<file path="src/rtl/decode_pipe_if.sv">
// Group-in / decoded-head-out bundle for decode_pipe. The slave modport is the
// decoder's view; the master modport is the view of whatever drives and consumes it.
interface decode_pipe_if #(
  parameter int WIDTH = 2,
  parameter int DEPTH = 2,
  parameter int PC_W  = 12
);
  localparam int OCC_W = $clog2(DEPTH + 1);

  logic                  in_valid;
  logic                  in_ready;
  logic [WIDTH-1:0]      in_lane_valid;
  logic [32*WIDTH-1:0]   in_instr;
  logic [PC_W*WIDTH-1:0] in_pc;
  logic                  flush;

  logic                  out_valid;
  logic                  out_ready;
  logic [WIDTH-1:0]      out_lane_valid;
  logic [32*WIDTH-1:0]   out_instr;
  logic [PC_W*WIDTH-1:0] out_pc;
  logic [7*WIDTH-1:0]    out_ctrl;
  logic [3*WIDTH-1:0]    out_alu;
  logic [32*WIDTH-1:0]   out_imm;
  logic [WIDTH-1:0]      out_illegal;
  logic [OCC_W-1:0]      occupancy;

  modport master (
    output in_valid, in_lane_valid, in_instr, in_pc, flush, out_ready,
    input  in_ready, out_valid, out_lane_valid, out_instr, out_pc,
           out_ctrl, out_alu, out_imm, out_illegal, occupancy
  );

  modport slave (
    input  in_valid, in_lane_valid, in_instr, in_pc, flush, out_ready,
    output in_ready, out_valid, out_lane_valid, out_instr, out_pc,
           out_ctrl, out_alu, out_imm, out_illegal, occupancy
  );
endinterface

</file>
<file path="src/rtl/decode_pipe.sv">
// Multi-lane instruction decoder feeding a small FIFO of decoded groups.
// Decode happens on the incoming group; outputs come only from the queue head.
module decode_pipe #(
  parameter int WIDTH = 2,
  parameter int DEPTH = 2,
  parameter int PC_W  = 12
) (
  input logic          clk,
  input logic          rst_n,
  decode_pipe_if.slave bus
);
  localparam int OCC_W = $clog2(DEPTH + 1);
  localparam int PTR_W = $clog2(DEPTH);

  localparam logic [6:0] OP_R     = 7'b0110011;
  localparam logic [6:0] OP_I     = 7'b0010011;
  localparam logic [6:0] OP_LUI   = 7'b0110111;
  localparam logic [6:0] OP_LOAD  = 7'b0000011;
  localparam logic [6:0] OP_STORE = 7'b0100011;

  typedef struct packed {
    logic [6:0]  ctrl;
    logic [2:0]  alu;
    logic [31:0] imm;
    logic        illegal;
  } dec_t;

  typedef struct packed {
    logic [WIDTH-1:0]      lane_valid;
    logic [32*WIDTH-1:0]   instr;
    logic [PC_W*WIDTH-1:0] pc;
    logic [7*WIDTH-1:0]    ctrl;
    logic [3*WIDTH-1:0]    alu;
    logic [32*WIDTH-1:0]   imm;
    logic [WIDTH-1:0]      illegal;
  } entry_t;

  function automatic dec_t decode(input logic [31:0] instr);
    dec_t       d;
    logic [2:0] f3;
    d  = '0;
    f3 = instr[14:12];
    case (instr[6:0])
      OP_R: begin
        d.ctrl = 7'b1000000;
        case (f3)
          3'b000:  d.alu = 3'b000;
          3'b100:  d.alu = 3'b011;
          3'b101:  d.alu = 3'b010;
          default: d.illegal = 1'b1;
        endcase
      end
      OP_I: begin
        d.ctrl = 7'b1100000;
        d.imm  = {{20{instr[31]}}, instr[31:20]};
        case (f3)
          3'b000:  d.alu = 3'b000;
          3'b101:  d.alu = 3'b010;
          3'b110:  d.alu = 3'b100;
          3'b111:  d.alu = 3'b101;
          default: d.illegal = 1'b1;
        endcase
      end
      OP_LUI: begin
        d.ctrl = 7'b1100000;
        d.alu  = 3'b001;
        d.imm  = {{12{instr[31]}}, instr[31:12]};
      end
      OP_LOAD: begin
        d.imm = {{20{instr[31]}}, instr[31:20]};
        case (f3)
          3'b000:  d.ctrl = 7'b1101011;
          3'b010:  d.ctrl = 7'b1101010;
          default: d.illegal = 1'b1;
        endcase
      end
      OP_STORE: begin
        d.imm = {{20{instr[31]}}, instr[31:25], instr[11:7]};
        case (f3)
          3'b000:  d.ctrl = 7'b0100101;
          3'b010:  d.ctrl = 7'b0100100;
          default: d.illegal = 1'b1;
        endcase
      end
      default: d.illegal = 1'b1;
    endcase
    // Illegal encodings report only the flag; partial decode fields are cleared.
    if (d.illegal) begin
      d         = '0;
      d.illegal = 1'b1;
    end
    return d;
  endfunction

  entry_t           mem_q [DEPTH];
  entry_t           mem_d [DEPTH];
  logic [PTR_W-1:0] wr_ptr_q, wr_ptr_d;
  logic [PTR_W-1:0] rd_ptr_q, rd_ptr_d;
  logic [OCC_W-1:0] occ_q, occ_d;

  entry_t new_entry;
  entry_t head;
  logic   in_ready;
  logic   push;
  logic   pop;

  // rst_n appears here so upstream sees not-ready for the whole reset window.
  assign in_ready = rst_n && (occ_q < OCC_W'(DEPTH)) && !bus.flush;
  assign push     = bus.in_valid && in_ready && (|bus.in_lane_valid);
  assign pop      = (occ_q != '0) && bus.out_ready;

  always_comb begin
    dec_t dec;
    dec                  = '0;
    new_entry            = '0;
    new_entry.lane_valid = bus.in_lane_valid;
    new_entry.instr      = bus.in_instr;
    new_entry.pc         = bus.in_pc;
    for (int unsigned i = 0; i < WIDTH; i++) begin
      dec = decode(bus.in_instr[32*i +: 32]);
      if (bus.in_lane_valid[i]) begin
        new_entry.ctrl[7*i +: 7]   = dec.ctrl;
        new_entry.alu[3*i +: 3]    = dec.alu;
        new_entry.imm[32*i +: 32]  = dec.imm;
        new_entry.illegal[i]       = dec.illegal;
      end
    end
  end

  always_comb begin
    mem_d    = mem_q;
    wr_ptr_d = wr_ptr_q;
    rd_ptr_d = rd_ptr_q;
    occ_d    = occ_q;
    if (bus.flush) begin
      wr_ptr_d = '0;
      rd_ptr_d = '0;
      occ_d    = '0;
    end else begin
      if (push) begin
        mem_d[wr_ptr_q] = new_entry;
        wr_ptr_d        = wr_ptr_q + PTR_W'(1);
      end
      if (pop) begin
        rd_ptr_d = rd_ptr_q + PTR_W'(1);
      end
      case ({push, pop})
        2'b10:   occ_d = occ_q + OCC_W'(1);
        2'b01:   occ_d = occ_q - OCC_W'(1);
        default: occ_d = occ_q;
      endcase
    end
  end

  // Storage is cleared by reset so head fields read zero until the first push.
  always_ff @(posedge clk or negedge rst_n) begin
    if (!rst_n) begin
      for (int unsigned i = 0; i < DEPTH; i++) begin
        mem_q[i] <= '0;
      end
      wr_ptr_q <= '0;
      rd_ptr_q <= '0;
      occ_q    <= '0;
    end else begin
      for (int unsigned i = 0; i < DEPTH; i++) begin
        mem_q[i] <= mem_d[i];
      end
      wr_ptr_q <= wr_ptr_d;
      rd_ptr_q <= rd_ptr_d;
      occ_q    <= occ_d;
    end
  end

  assign head               = mem_q[rd_ptr_q];
  assign bus.in_ready       = in_ready;
  assign bus.out_valid      = (occ_q != '0);
  assign bus.out_lane_valid = head.lane_valid;
  assign bus.out_instr      = head.instr;
  assign bus.out_pc         = head.pc;
  assign bus.out_ctrl       = head.ctrl;
  assign bus.out_alu        = head.alu;
  assign bus.out_imm        = head.imm;
  assign bus.out_illegal    = head.illegal;
  assign bus.occupancy      = occ_q;

endmodule
</file>
<file path="src/flat_wrapper.sv">
// flat-port wrapper written by rule: the top's interface ports become plain ports
module decode_pipe_flat 
#(
  parameter int WIDTH = 2,
  parameter int DEPTH = 2,
  parameter int PC_W  = 12
)
  (clk, rst_n, bus_in_valid, bus_in_lane_valid, bus_in_instr, bus_in_pc, bus_flush, bus_out_ready, bus_in_ready, bus_out_valid, bus_out_lane_valid, bus_out_instr, bus_out_pc, bus_out_ctrl, bus_out_alu, bus_out_imm, bus_out_illegal, bus_occupancy);
  decode_pipe_if #(.WIDTH(WIDTH), .DEPTH(DEPTH), .PC_W(PC_W)) bus_i ();
  input logic clk;
  input logic rst_n;
  input wire logic [$bits(bus_i.in_valid)-1:0] bus_in_valid;
  input wire logic [$bits(bus_i.in_lane_valid)-1:0] bus_in_lane_valid;
  input wire logic [$bits(bus_i.in_instr)-1:0] bus_in_instr;
  input wire logic [$bits(bus_i.in_pc)-1:0] bus_in_pc;
  input wire logic [$bits(bus_i.flush)-1:0] bus_flush;
  input wire logic [$bits(bus_i.out_ready)-1:0] bus_out_ready;
  output wire logic [$bits(bus_i.in_ready)-1:0] bus_in_ready;
  output wire logic [$bits(bus_i.out_valid)-1:0] bus_out_valid;
  output wire logic [$bits(bus_i.out_lane_valid)-1:0] bus_out_lane_valid;
  output wire logic [$bits(bus_i.out_instr)-1:0] bus_out_instr;
  output wire logic [$bits(bus_i.out_pc)-1:0] bus_out_pc;
  output wire logic [$bits(bus_i.out_ctrl)-1:0] bus_out_ctrl;
  output wire logic [$bits(bus_i.out_alu)-1:0] bus_out_alu;
  output wire logic [$bits(bus_i.out_imm)-1:0] bus_out_imm;
  output wire logic [$bits(bus_i.out_illegal)-1:0] bus_out_illegal;
  output wire logic [$bits(bus_i.occupancy)-1:0] bus_occupancy;
  assign bus_i.in_valid = bus_in_valid;
  assign bus_i.in_lane_valid = bus_in_lane_valid;
  assign bus_i.in_instr = bus_in_instr;
  assign bus_i.in_pc = bus_in_pc;
  assign bus_i.flush = bus_flush;
  assign bus_i.out_ready = bus_out_ready;
  assign bus_in_ready = bus_i.in_ready;
  assign bus_out_valid = bus_i.out_valid;
  assign bus_out_lane_valid = bus_i.out_lane_valid;
  assign bus_out_instr = bus_i.out_instr;
  assign bus_out_pc = bus_i.out_pc;
  assign bus_out_ctrl = bus_i.out_ctrl;
  assign bus_out_alu = bus_i.out_alu;
  assign bus_out_imm = bus_i.out_imm;
  assign bus_out_illegal = bus_i.out_illegal;
  assign bus_occupancy = bus_i.occupancy;
  decode_pipe #(.WIDTH(WIDTH), .DEPTH(DEPTH), .PC_W(PC_W)) u_core (.clk(clk), .rst_n(rst_n), .bus(bus_i));
endmodule
</file>
<file path="config.mk">
export PLATFORM = asap7
export DESIGN_NAME = decode_pipe_flat
export DESIGN_NICKNAME = d
export VERILOG_FILES = /design/src/rtl/decode_pipe_if.sv /design/src/rtl/decode_pipe.sv /design/src/flat_wrapper.sv
export SDC_FILE = /design/constraint.sdc
export NUM_CORES = 1
export LEC_CHECK = 0
export BUFFER_PORTS_ARGS = -buffer_cell BUFx4_ASAP7_75t_R
export CAP_MARGIN = 10
export CORE_ASPECT_RATIO = 0.75
export CORE_MARGIN = 3
export CORE_UTILIZATION = 45
export CORNER = TC
export CTS_BUF_LIST = BUFx16f_ASAP7_75t_R
export CTS_CLUSTER_SIZE = 14
export DETAILED_ROUTE_END_ITERATION = 8
export PLACE_DENSITY = 0.68
export SLEW_MARGIN = 25
export SYNTH_ARGS = -nofsm -noshare
export SYNTH_HDL_FRONTEND = slang
export SYNTH_SLANG_ARGS = --single-unit
</file>
<file path="constraint.sdc">
# times in ps, capacitances in fF
create_clock -name clk -period 250 [get_ports clk]
set_input_delay 12.5 -clock clk [delete_from_list [all_inputs] [get_ports clk]]
set_output_delay 12.5 -clock clk [all_outputs]
set_load 5 [all_outputs]
</file>
Yosys cells after proc, flatten, opt, wreduce, memory -nomap -nowiden
Index checks and enable logic that the tools add are counted.
{"block": "totals", "regBits": 356, "output_inout_bits": 180, "wordCells": 121}
{"block": "classes", "n_addsub": 4, "magnitude_cmp": 4, "eq_ne": 22, "n_mux": 44, "n_bitwise": 3, "n_reduce_logical": 27}
{"operator": "176-bit two-way mux", "n": 4}
{"operator": "352-bit bitwise mux", "n": 1}
{"operator": "32-bit case mux with 3 select lines", "n": 2}
{"operator": "176-bit demux with 1-bit select", "n": 1}
{"operator": "43-bit two-way mux", "n": 2}
{"operator": "32-bit two-way mux", "n": 2}
{"operator": "7-bit case mux with 4 select lines", "n": 2}
{"operator": "7-bit by 6-bit equality test with 1-bit output, second input constant", "n": 6}
{"operator": "3-bit case mux with 3 select lines", "n": 4}
{"operator": "7-bit case mux with 2 select lines", "n": 2}
{"operator": "3-bit equality test, second input constant", "n": 8}
{"operator": "6-bit case mux with 2 select lines", "n": 2}
{"operator": "2-bit OR reduction", "n": 9}
{"operator": "7-bit by 2-bit equality test with 1-bit output, second input constant", "n": 2}
{"operator": "7-bit by 5-bit equality test with 1-bit output, second input constant", "n": 2}
{"operator": "7-bit two-way mux", "n": 2}
{"operator": "1-bit two-way mux", "n": 12}
{"operator": "2-bit case mux with 2 select lines", "n": 3}
{"operator": "1-bit case mux with 4 select lines", "n": 2}
{"operator": "4-bit OR reduction", "n": 2}
{"operator": "3-bit by 2-bit equality test with 1-bit output, second input constant", "n": 2}
{"operator": "1-bit logical AND", "n": 6}
{"operator": "3-bit zero test", "n": 2}
{"operator": "3-bit two-way mux", "n": 2}
{"operator": "other kinds (16)", "n": 22}

Depth between registers and ports, before layout
{"block": "logic_depth", "word_depth": 8, "ltp_mapped": 8}

Worst setup path after synthesis
Ideal clock, no wire load.
{"block": "synth_timing", "path_type": "register to register", "from": "reg u_core.occ_q[1] (netlist: u_core.bus.occupancy[1])", "to": "reg u_core.mem_q[85] in the netlist's numbering", "setup_ps": 28.6, "arrival_time_ps": 243.6, "slack_ps": -22.2, "stages_incl_launch_ff": 9, "n_path_buf": 3, "synth_period_minus_slack_ps": 272.2, "cell_sequence": "DFFASRHQNx1 BUFx3 NAND2x1 OR3x1 OR2x2 BUFx3 BUFx2 AO21x1 OAI22x1"}
{"block": "synth_between", "elab_chain_cells": 6}
{"item": "start, declared", "line_no": "decode_pipe.sv:99", "source": "logic [OCC_W-1:0] occ_q, occ_d;"}
{"item": "start signal, assigned", "line_no": "decode_pipe.sv:163", "source": "occ_q <= '0;"}
{"item": "start signal, assigned", "line_no": "decode_pipe.sv:170", "source": "occ_q <= occ_d;"}
{"item": "2-bit < comparator", "line_no": "decode_pipe.sv:108", "source": "assign in_ready = rst_n && (occ_q < OCC_W'(DEPTH)) && !bus.flush;"}
{"item": "1-bit logical AND (2 in series)", "line_no": "decode_pipe.sv:108"}
{"item": "1-bit logical AND (2 in series)", "line_no": "decode_pipe.sv:109", "source": "assign push = bus.in_valid && in_ready && (|bus.in_lane_valid);"}
{"item": "2-bit AND reduction (no line)"}
{"item": "end signal, assigned by index", "line_no": "decode_pipe.sv:166", "source": "mem_q[i] <= mem_d[i];"}
{"item": "end, declared", "line_no": "decode_pipe.sv:95", "source": "entry_t mem_q [DEPTH];"}
No other way between the ends.
A chain may end at the register's enable or synchronous reset.

Final worst setup path
{"block": "layout_timing", "from": "reg u_core.rd_ptr_q", "to": "out bus_out_imm[56]"}
{"block": "layout_between", "elab_chain_cells": 4}
{"item": "start, declared", "line_no": "decode_pipe.sv:98", "source": "logic [PTR_W-1:0] rd_ptr_q, rd_ptr_d;"}
{"item": "start signal, assigned", "line_no": "decode_pipe.sv:169", "source": "rd_ptr_q <= rd_ptr_d;"}
{"item": "1-bit inverter with 2-bit output (not written as such)", "line_no": "decode_pipe.sv:174", "source": "assign head = mem_q[rd_ptr_q];"}
{"item": "176-bit two-way mux (not written as such) (3 in series)", "line_no": "decode_pipe.sv:174"}
{"item": "end, declared", "line_no": "flat_wrapper.sv:25", "source": "output wire logic [$bits(bus_i.out_imm)-1:0] bus_out_imm;"}
No other way between the ends. The select of a mux whose other input is x is not followed.

==> metrics <==
outcome finished, violations left; failing checks setup timing; most frequent cells in the layout 300 x DFFASRHQNx1, 300 x TIEHIx1, 263 x BUFx4, 225 x AO21x1, 221 x BUFx2; Max Freq around 3000 MHz; FF-to-FF Start u_core.bus.occupancy[1]; r2r setup slk -25 ps; Cell Area, Synth 226 um^2; number of global-route vias before repair 15900; max incr delay on CP between 60 and 70 ps; Top Metal Used M5; gate count after technology mapping 1606; Routed Wire Length 6200 um; Overflow after GRT 0; TritonCTS Buffers 25; Synth cell types 35; #FFs+latches synth 300; Worst setup SP type flip-flop; DIE HEIGHT approximately 25 um; Via density a little under 7; FILL cells roughly 2500; routed wl M4 ~930 um; clk sinks 300; Buffers & Inverters on Critical Path 2; critical path type reg2out; Avg WL per Cell 2.43 um; hold path cells 5; unrepaired setup endpoints after global routing true; Iter 0 DRT Violations ~370; Arr. time, crit path between 300 and 400 ps; Final Max Tran Viols 0; family with the most delay on the worst path buffers and inverters; HP Start bus_out_ready; M2 Wirelength about 2100 um; VDD IR max about 0.0063 V; # port buffers 272; Clock Latency Late Sink slightly below 80 ps; wire length on M3 around 2800 um; Pwr Total 4.16 mW; Clock Tree Root BUFx16f; Place WS -9.80 ps; Critical R2R Capture u_core.mem_q[217]; area occupied by multi-input gates between 90 and 100 um^2; Reg area 114 um^2; Worst-Margin Slew roughly 220 ps; DR DRC count 0; CP Capture Type primary output; Clock Skews 10.8 ps; final setup fails 364; total iterations of the first detailed-routing run 4; worst path cell trace BUFx8, NAND2x1, OA21x2, BUFx4; Core Util, Final 60.5%; boundary pin count between 200 and 300; Worst Reg-to-Reg Cells 6; fin crit share 130%; Final WS setup -75.1 ps; worst hold endpoint u_core.bus.occupancy[1]; Nets 2473; hpwl dp 4470 um; TritonCTS clock tree done; DIE AREA 811 um^2; Post-DRT Antenna Nets 0; Pleak 251 nW; Core Box Area between 400 and 500 um^2; register area share after synthesis 50.3%; first-pass GRT wire length between 9000 and 10000 um; Slowest cell on crit path DFFASRHQNx1; Final Hold Fails 0; via count around 18000; largest net degree at the start of global routing around 130; GP Congestion ~0.56; max cap viols 0; P per Cell Area around 14000 nW/um^2; CP max FO 23; CTS max path bufs 3; Synth Area per Inst about 0.14 um^2; Tmin final approximately 330 ps; GRT Total Usage 8.87%; # rows 71; fraction of layout cells with a size suffix above 1 between 40% and 50%; Initial Util around 46%; Non-Filler Instances 2555; die width 31.9 um; Hold WC Path Type in2reg; placed cell count between 2000 and 2500; Worst-path clk slew 13 ps; Slew HR between 30 and 40%; P&R area growth vs syn 32.6%; ant diodes 0; Yosys Warn Count 1; CP Data Required Time about 240 ps; H-tree levels 1
[tightest hold or removal path, cell delays in order]
cell	delay (ps)
BUFx2	13
BUFx4	23
AO21x1	19
AOI21x1	9
BUFx2	17
[worst max path at each step]
stage                         to                     from  slack (ps)  cells after the start
2_1_floorplan  u_core.mem_q[211]  u_core.bus.occupancy[1]         -19                      7
3_3_place_gp    u_core.mem_q[48]         bus_in_instr[35]          -8                      7
3_5_place_dp   u_core.mem_q[223]         bus_in_instr[35]         -10                      7
4_1_cts          bus_out_imm[56]          u_core.rd_ptr_q         -69                      4
5_1_grt          bus_out_ctrl[8]          u_core.rd_ptr_q         -87                      6
6_report         bus_out_imm[56]          u_core.rd_ptr_q         -75                      4
[power by group]
group	switching, mW	total, mW	internal (mW)
combinational	0.811	1.58	0.770
clock	0.522	1.21	0.687
sequential	0.120	1.37	1.25
[cells in the mapped netlist]
cell type / instances / area (um^2)
OR5x1: 2 / 0.233
AND2x2: 114 / 9.97
AO22x2: 42 / 6.12
DFFASRHQNx1: 300 / 114
OA21x2: 158 / 16.1
OAI21x1: 3 / 0.350
OR4x2: 1 / 0.117
BUFx3: 11 / 0.962
BUFx2: 125 / 9.11
AO22x1: 19 / 2.49
AND3x1: 21 / 1.84
AND4x1: 6 / 0.612
AO221x1: 2 / 0.292
XNOR2x2: 3 / 0.481
NOR3x1: 1 / 0.160
NOR2x1: 106 / 9.27
AOI21x1: 5 / 0.583
AO32x1: 39 / 4.55
OR3x1: 5 / 0.437
AO31x2: 1 / 0.233
TIEHIx1: 1 / 0.0437
OR2x2: 5 / 0.437
BUFx6f: 4 / 0.583
NAND2x1: 162 / 14.2
AO21x1: 225 / 19.7
AOI211x1: 2 / 0.350
XNOR2x1: 1 / 0.175
AND5x1: 5 / 0.583
OR4x1: 3 / 0.306
AO222x2: 10 / 1.75
OA211x2: 3 / 0.350
INVx1: 215 / 9.40
OR5x2: 1 / 0.131
TIELOx1: 1 / 0.0437
OAI22x1: 4 / 0.583
[registers in the layout, indices dropped and copies added, names as in the netlist]
register,count
u_core.mem_q,296
u_core.bus.occupancy,2
u_core.wr_ptr_q,1
u_core.rd_ptr_q,1
[stage by stage]
stage               hold WS (ps)  setup TNS [ps]  area, um^2
floorplan                  -8.66            -743         241
global placement            13.6            -331         272
detailed placement          13.6            -560         272
CTS                      0.00366          -11259         298
global route               0.142          -16283         300
finish                      2.14          -12666         300
[area by class of cell]
cell class / instances / share of cell area, %
Tap cell: 178 / 1.73
Multi-Input combinational cell: 949 / 30.9
Clock inverter: 1 / 0.107
Sequential cell: 300 / 37.9
Inverter: 215 / 3.13
Timing Repair Buffer: 585 / 19.1
Clock buffer: 25 / 2.67
Tie cell: 302 / 4.40
[metal layers]
layer,GRT usage (%),vias to the layer above
M3,16.9,1296
M7,0,-
M1,-,6465
M2,20.3,9795
M5,2.37,0
M6,0,0
M4,3.90,194
[cells by family after synthesis]
group / after synthesis / share of synthesized area, %
compound gates: 513 / 23.6
simple gates: 432 / 16.9
buf+inv: 355 / 8.87
flops: 300 / 50.3
xor+xnor: 4 / 0.290
other cells: 2 / 0.0387
[repair_timing]
action | 4_1_cts | 5_1_grt
gates resized for setup | 30 | 13
setup buffers | 2 | 2
pin swaps | 3 | 5
hold endpoints to repair | 281 | 6
hold buffers | 215 | 6
endpoints found under the setup margin | 387 | 434
No activity file was read; power rests on OpenSTA's default activity.
